<file path="src/rtl/mlsu_addr_gen.sv">
// MLSU address generator: turns one pre-decoded row/column request into a
// stream of bus-aligned memory beats, each with byte enables and an element count.
module mlsu_addr_gen #(
  parameter int unsigned BUS_BYTES = 16,
  parameter int unsigned VL_W      = 16,
  parameter int unsigned ID_W      = 4
) (
  input  logic                           clk_i,
  input  logic                           rst_ni,
  input  logic                           preDec_req_valid_i,
  output logic                           preDec_req_ready_o,
  input  logic [ID_W-1:0]                req_id_i,
  input  logic [1:0]                     mode_i,
  input  logic [63:0]                    base_addr_i,
  input  logic [1:0]                     sew_i,
  input  logic [63:0]                    stride_i,
  input  logic [VL_W-1:0]                vl_i,
  input  logic                           is_load_i,
  output logic                           mem_req_valid_o,
  input  logic                           mem_req_ready_i,
  output logic [63:0]                    mem_addr_o,
  output logic [BUS_BYTES-1:0]           mem_byte_en_o,
  output logic [$clog2(BUS_BYTES):0]     mem_elem_cnt_o,
  output logic                           mem_last_o,
  output logic                           mem_is_load_o,
  output logic [ID_W-1:0]                mem_req_id_o,
  output logic                           busy_o
);

  localparam int unsigned OFF_W = $clog2(BUS_BYTES);
  localparam int unsigned CNT_W = OFF_W + 1;
  localparam int unsigned REM_W = VL_W + 4;

  typedef enum logic {S_IDLE, S_GEN} state_e;

  state_e            r_state;
  state_e            w_state_nxt;
  logic [63:0]       r_cur_addr;
  logic [63:0]       r_stride;
  logic [REM_W-1:0]  r_rem;
  logic [1:0]        r_sew;
  logic              r_contig;
  logic              r_is_load;
  logic [ID_W-1:0]   r_id;

  logic                 w_req_fire;
  logic                 w_beat_fire;
  logic                 w_gen;
  logic [OFF_W-1:0]     w_off;
  logic [REM_W-1:0]     w_room;
  logic [CNT_W-1:0]     w_n;
  logic [CNT_W-1:0]     w_end;
  logic [CNT_W-1:0]     w_elem_cnt;
  logic                 w_last;
  logic [BUS_BYTES-1:0] w_be;

  assign w_gen       = (r_state == S_GEN);
  assign w_req_fire  = preDec_req_valid_i && preDec_req_ready_o;
  assign w_beat_fire = w_gen && mem_req_ready_i;

  // Handshakes: a transfer happens on a rising edge where valid && ready; the
  // producer holds valid and all payload stable until the transfer completes.
  always_comb begin
    w_off  = r_cur_addr[OFF_W-1:0];
    w_room = REM_W'(BUS_BYTES) - REM_W'(w_off);
    if (r_contig) begin
      w_n        = (r_rem < w_room) ? CNT_W'(r_rem) : CNT_W'(w_room);
      w_elem_cnt = w_n >> r_sew;
      w_last     = (r_rem == REM_W'(w_n));
    end else begin
      w_n        = CNT_W'(1) << r_sew;
      w_elem_cnt = CNT_W'(1);
      w_last     = (r_rem == REM_W'(1));
    end
    w_end = CNT_W'(w_off) + w_n;
    w_be  = '0;
    for (int i = 0; i < int'(BUS_BYTES); i++) begin
      w_be[i] = (CNT_W'(i) >= CNT_W'(w_off)) && (CNT_W'(i) < w_end);
    end
  end

  always_comb begin
    w_state_nxt = r_state;
    case (r_state)
      S_IDLE: if (w_req_fire && (vl_i != '0)) w_state_nxt = S_GEN;
      S_GEN:  if (w_beat_fire && w_last)      w_state_nxt = S_IDLE;
      default: w_state_nxt = S_IDLE;
    endcase
  end

  always_ff @(posedge clk_i or negedge rst_ni) begin
    if (!rst_ni) r_state <= S_IDLE;
    else         r_state <= w_state_nxt;
  end

  // Contiguous requests count remaining bytes; strided requests count elements.
  always_ff @(posedge clk_i or negedge rst_ni) begin
    if (!rst_ni) begin
      r_cur_addr <= '0;
      r_stride   <= '0;
      r_rem      <= '0;
      r_sew      <= '0;
      r_contig   <= 1'b0;
      r_is_load  <= 1'b0;
      r_id       <= '0;
    end else if (w_req_fire) begin
      r_cur_addr <= base_addr_i;
      r_stride   <= stride_i;
      r_sew      <= sew_i;
      r_contig   <= mode_i[1];
      r_is_load  <= is_load_i;
      r_id       <= req_id_i;
      r_rem      <= mode_i[1] ? (REM_W'(vl_i) << sew_i) : REM_W'(vl_i);
    end else if (w_beat_fire) begin
      if (r_contig) begin
        r_cur_addr <= r_cur_addr + 64'(w_n);
        r_rem      <= r_rem - REM_W'(w_n);
      end else begin
        r_cur_addr <= r_cur_addr + r_stride;
        r_rem      <= r_rem - REM_W'(1);
      end
    end
  end

  assign preDec_req_ready_o = (r_state == S_IDLE);
  assign mem_req_valid_o    = w_gen;
  assign busy_o             = w_gen;
  assign mem_addr_o         = w_gen ? {r_cur_addr[63:OFF_W], {OFF_W{1'b0}}} : '0;
  assign mem_byte_en_o      = w_gen ? w_be : '0;
  assign mem_elem_cnt_o     = w_gen ? w_elem_cnt : '0;
  assign mem_last_o         = w_gen && w_last;
  assign mem_is_load_o      = r_is_load;
  assign mem_req_id_o       = r_id;

  a_mode_onehot: assert property (@(posedge clk_i) disable iff (!rst_ni)
    w_req_fire |-> $onehot(mode_i))
    else $fatal(1, "mode_i not one-hot on request");
  a_base_align: assert property (@(posedge clk_i) disable iff (!rst_ni)
    w_req_fire |-> ((base_addr_i & ((64'd1 << sew_i) - 64'd1)) == 64'd0))
    else $fatal(1, "base_addr_i not element aligned");
  a_stride_align: assert property (@(posedge clk_i) disable iff (!rst_ni)
    (w_req_fire && mode_i[0]) |-> ((stride_i & ((64'd1 << sew_i) - 64'd1)) == 64'd0))
    else $fatal(1, "stride_i not element aligned");
  a_sew_fits: assert property (@(posedge clk_i) disable iff (!rst_ni)
    w_req_fire |-> ((32'd1 << sew_i) <= BUS_BYTES))
    else $fatal(1, "element wider than bus");

endmodule

</file>
<file path="config.mk">
export PLATFORM = ihp-sg13g2
export DESIGN_NAME = mlsu_addr_gen
export DESIGN_NICKNAME = d
export VERILOG_FILES = /design/src/rtl/mlsu_addr_gen.sv
export SDC_FILE = /design/constraint.sdc
export NUM_CORES = 1
export LEC_CHECK = 0
export BUFFER_PORTS_ARGS = -buffer_cell sg13g2_buf_4
export CORE_UTILIZATION = 65
export CTS_CLUSTER_SIZE = 8
export DETAILED_ROUTE_END_ITERATION = 10
export PLACE_DENSITY_LB_ADDON = 0.05
export SLEW_MARGIN = 5
export SYNTH_ARGS = -nofsm -noshare
export SYNTH_HDL_FRONTEND = slang
export SYNTH_SLANG_ARGS = --single-unit
</file>
<file path="constraint.sdc">
create_clock -name clk_i -period 5.7 [get_ports clk_i]
set_input_delay 1.14 -clock clk_i [delete_from_list [all_inputs] [get_ports clk_i]]
set_output_delay 1.14 -clock clk_i [all_outputs]
set_load 0.02 [all_outputs]
</file>
# == Word level (Yosys, flattened, before mapping) ==
# Cells that the tools add are included.
# word_totals
reg_bits,157
in_bits,157
out_inout_bits,94
elab_cells,91
# classes
n_addsub,6
order_cmp,32
eq_ne,2
shift,3
mux,17
bitwise,1
reduce_logical,22
# ops
cell,count
64-bit two-way mux,4
20-bit two-way mux,4
64-bit by 5-bit adder with 64-bit output,1
64-bit adder,1
4-bit by 5-bit < comparator with 1-bit output (first input constant),8
4-bit greater-or-equal comparator (first input constant),7
20-bit by 1-bit equality test with 1-bit output (second input constant),1
20-bit by 5-bit equality test with 1-bit output,1
1-bit logical AND,20
20-bit < comparator,1
3-bit by 5-bit < comparator with 1-bit output (first input constant),4
5-bit two-way mux,4
16-bit by 2-bit << shifter with 20-bit output,1
20-bit by 1-bit subtractor with 20-bit output (second input constant),1
20-bit by 5-bit subtractor with 20-bit output,1
3-bit by 4-bit greater-or-equal comparator with 1-bit output (first input constant),4
16-bit two-way mux,1
16-bit nonzero test,1
1-bit by 5-bit < comparator with 1-bit output (first input constant),2
2-bit by 5-bit < comparator with 1-bit output (first input constant),2
1-bit by 4-bit greater-or-equal comparator with 1-bit output (first input constant),2
2-bit by 4-bit greater-or-equal comparator with 1-bit output (first input constant),2
5-bit by 4-bit subtractor with 6-bit output (first input constant),1
4-bit by 5-bit adder with 5-bit output,1
6 further kinds,8

# == Depth between registers and ports, before layout ==
# logic_depth
word_depth,8
depth_mapped,23
depth_no_buf,15

# == Worst setup path before layout ==
# No wires, ideal clock.
# synth_path
kind,register to output
start,reg r_cur_addr[2]
end,out mem_byte_en_o[2]
arrival_ns,2.532
required_ns,4.560
slack_ns,2.028
stages_incl_launch_ff,24
path_cell_list,dfrbpq_1 > buf_2 > buf_2 > nand2b_1 > mux2_1 > a21o_1 > buf_1 > o21ai_1 > nand2_1 > buf_2 > mux2_1 > a21oi_1 > buf_1 > nor3_1 > a221oi_1 > a21o_1 > buf_1 > nand2_1 > nor2b_1 > buf_1 > nor2b_1 > buf_1 > a21o_1 > a221oi_1
# synth_between
elab_chain_cells,8
word_cells_on_any_way,9
cone_classes,add/sub (2); order compare (3); mux (3); reduce/logical (1)
# synth_lines
item,line,rtl
start: declaration,38,logic [63:0] r_cur_addr;
start signal: assignment,107,r_cur_addr <= base_addr_i;
start signal: assignment,116,r_cur_addr <= r_cur_addr + 64'(w_n);
start signal: assignment,119,r_cur_addr <= r_cur_addr + r_stride;
5-bit by 4-bit subtractor with 6-bit output,65,w_room = REM_W'(BUS_BYTES) - REM_W'(w_off);
20-bit < comparator,67,w_n = (r_rem < w_room) ? CNT_W'(r_rem) : CNT_W'(w_room);
5-bit two-way mux,67,
5-bit two-way mux,66,if (r_contig) begin
4-bit by 5-bit adder with 5-bit output,75,w_end = CNT_W'(w_off) + w_n;
2-bit by 5-bit < comparator with 1-bit output,78,w_be[i] = (CNT_W'(i) >= CNT_W'(w_off)) && (CNT_W'(i) < w_end);
1-bit logical AND (*),78,
16-bit two-way mux (*),129,assign mem_byte_en_o = w_gen ? w_be : '0;
end: declaration,22,"output logic [BUS_BYTES-1:0] mem_byte_en_o,"
# Every way passes the cells marked *; elsewhere a longest branch is shown, timed or not.

# == Worst setup path in the final report ==
# layout_path
start,reg r_cur_addr[1]
end,out mem_byte_en_o[2]
# Same word-level chain as after synthesis.

==> run summary <==
dpl hpwl: 59.1 mm
Bufs on Longest Clock Path: 3
Post-Synthesis Cells: 2,502
dpl cell area: 32,700 um2
Routed Antenna Nets: 0
Seq/Total Area, Yosys: 0.257
vias in the first global route: 17,497
Cell Pwr Density: 204 nW/um2
PostCTS Resize Cnt: 0
largest net degree at the start of global routing: 17
share of cells above drive strength 1: 0.111
Rel. slew slack: 0.790
# diodes: 0
Min Hold Slack: 0.322 ns
Hold WC Path Type: reg2reg
Max Cap Viol: 0
Area growth syn-to-layout: 14.6%
Crit Path Max Fanout: 8
CP max stage delay: 0.30 ns
mapped cell area: 29,900 um2
routed vias/inst: 6.81
final setup margin: 0.821 ns
most common cell after layout, fill and taps aside: o21ai_1
post-route clock period utilization: 0.856
startpoint types: flip-flop
fin crit period: 4.88 ns
first-pass GRT wire length: 115 mm
average size of a mapped cell: 12.0 um2
Skew-Pair Late Insertion Delay: 0.38 ns
finished layout cell area: 34,300 um2
Pre-antenna DRT Iters: 5
max-fanout violation count: 1
# nets final: 2,877
crit-path leading delay family: simple AND/OR/NAND/NOR gates
CTS tree: done
pre-CTS WS: 1.34 ns
synthesis-stage register bit count: 157
failing checks: fanout limit
fin. max-slew vios: 0
DRC: 0
gr usage total: 0.152
root buffer cell: buf_8
initial DRC count: 1,549
setup violators final: 0
initial antenna violation count: 0
GR Overflow Total: 0
Core Footprint: 45,300 um2
crit path kind: reg2out
Hold-fix buffers, CTS: 0
DR vias: 18,538
Leak: 911 nW
Overall Power: 0.00698 W
yosys warns: 1
H-tree depth: 5
Critical Path End Type: primary output
synth top area cells: dfrbpq_1 (26%), o21ai_1 (9.6%), buf_1 (6.9%), a21oi_1 (6.2%), nor2_1 (5.7%)
Post-Route WL: 73.7 mm
slowest CP cell: nand2_1
leading area contributor after synthesis: dfrbpq_1
clock skew: 0.00884 ns
post-DR wirelength/cell: 27.1 um
final hold vios: 0
Worst-path clk slew: 0.03 ns
GP Congestion: 0.568
die area: 62,200 um2
port bufs: 245
Slew @ Worst Pin: 0.526 ns
die height: 249 um
row count: 56
Synth cell types: 33
Num Clock Sinks: 157
worst ir drop on vdd: 0.00922 V
commonest cells after routing, fill and taps aside: o21ai_1 (316), buf_1 (247), buf_4 (245)
Critical path buffers and inverters: 3
IO Pins: 251
post-CTS setup buffers: 0
setup_tns: 0 ns
fmax: 205 MHz
Worst Path Required: 4.56 ns
crit path cell chain: buf_1, buf_1, or3_1, mux2_1, o21ai_1, nand2_1, mux2_1, a21oi_1, nor3_1, a221oi_1, a21o_1, nand2_1, nor2b_1, nor2b_1, a21o_1, a221oi_1, buf_4
outcome: complete, but fails checks
Well Taps: 0
initial core utilization: 0.660
worst path arrival time: 3.74 ns
RSZ-0062 raised after global routing: no
post-synth top area share: 0.257
DIE WIDTH: 249 um
CTS Buf Count: 49
## worst reg2reg max path, delay by kind of cell, from the launching register on
family	cells	stage delay, ns
AO/OA/AOI/OAI	7	2.00
XOR/XNOR	2	0.31
buffers and inverters	2	0.38
flip-flops	1	0.26
AND/OR/NAND/NOR	6	0.91
## worst paths after layout
kind | from | end | slack (ns) | cells after the start
worst min register to register | mem_req_id_o[2]$_DFFE_PN0P_ | mem_req_id_o[2]$_DFFE_PN0P_ | 0.32 | 1
worst min-delay path | mem_req_id_o[2]$_DFFE_PN0P_ | mem_req_id_o[2]$_DFFE_PN0P_ | 0.32 | 1
min in group asynchronous | rst_ni | mem_req_id_o[3]$_DFFE_PN0P_ | 0.97 | 1
max in group asynchronous | rst_ni | r_stride[16]$_DFFE_PN0P_ | 3.51 | 6
worst max-delay path | r_cur_addr[1]$_DFFE_PN0P_ | mem_byte_en_o[2] | 0.82 | 17
worst max register to register | r_cur_addr[2]$_DFFE_PN0P_ | r_cur_addr[60]$_DFFE_PN0P_ | 1.71 | 17
## through the flow
| stage | cells | utilization |
|---|---|---|
| final | 2721 | 0.756 |
| after global routing | 2721 | 0.756 |
| after global placement | 2669 | 0.723 |
| after detailed placement | 2669 | 0.723 |
| after floorplan | 2505 | - |
| after CTS | 2721 | 0.756 |
## state kept, by name, indices dropped and copies added (netlist names)
signal,flops
busy_o,1
mem_is_load_o,1
mem_req_id_o,4
r_contig,1
r_cur_addr,64
r_rem,20
r_sew,2
r_stride,64
## power by group
group | internal, W | switching, W
sequential | 0.00195 | 0.000307
clock | 0.000834 | 0.000408
combinational | 0.00150 | 0.00198
total | 0.00428 | 0.00270
## cells by family after synthesis
group,share of synthesized area
and+or+nand+nor,0.298
AOI/OAI and AO/OA,0.231
buffers and inverters,0.0963
DFF,0.257
xor gates and xnor gates,0.0694
muxes,0.0473
other,0.000243
## per-layer routing
metal   track usage  up-vias  wire length, um
Metal5            0        -               81
Metal4       0.0115       21             5390
Metal3        0.231      936            32000
Metal2        0.383     8545            36200
Metal1            -     9036                -
## synthesized netlist by cell type (all sizes together)
cell,instances
a21o,47
a21oi,206
a221oi,39
a22oi,93
and2,93
and3,23
and4,4
buf,328
dfrbpq,157
inv,64
mux2,78
nand2,221
nand2b,38
nand3,100
nand3b,20
nand4,21
nor2,234
nor2b,133
nor3,47
nor4,22
o21ai,316
or2,55
or3,14
or4,5
tielo,1
xnor2,113
xor2,30
## layout make-up
| class | count | area (um2) |
|---|---|---|
| tie | 4 | 29.0 |
| clock inverter | 3 | 16.3 |
| fill | 2172 | 11100 |
| clock buffer | 49 | 1500 |
| inverter | 64 | 348 |
| sequential | 157 | 7690 |
| timing repair buffer | 492 | 5350 |
| multi-input combinational | 1952 | 19300 |
Power figures use the tool's default switching activity.
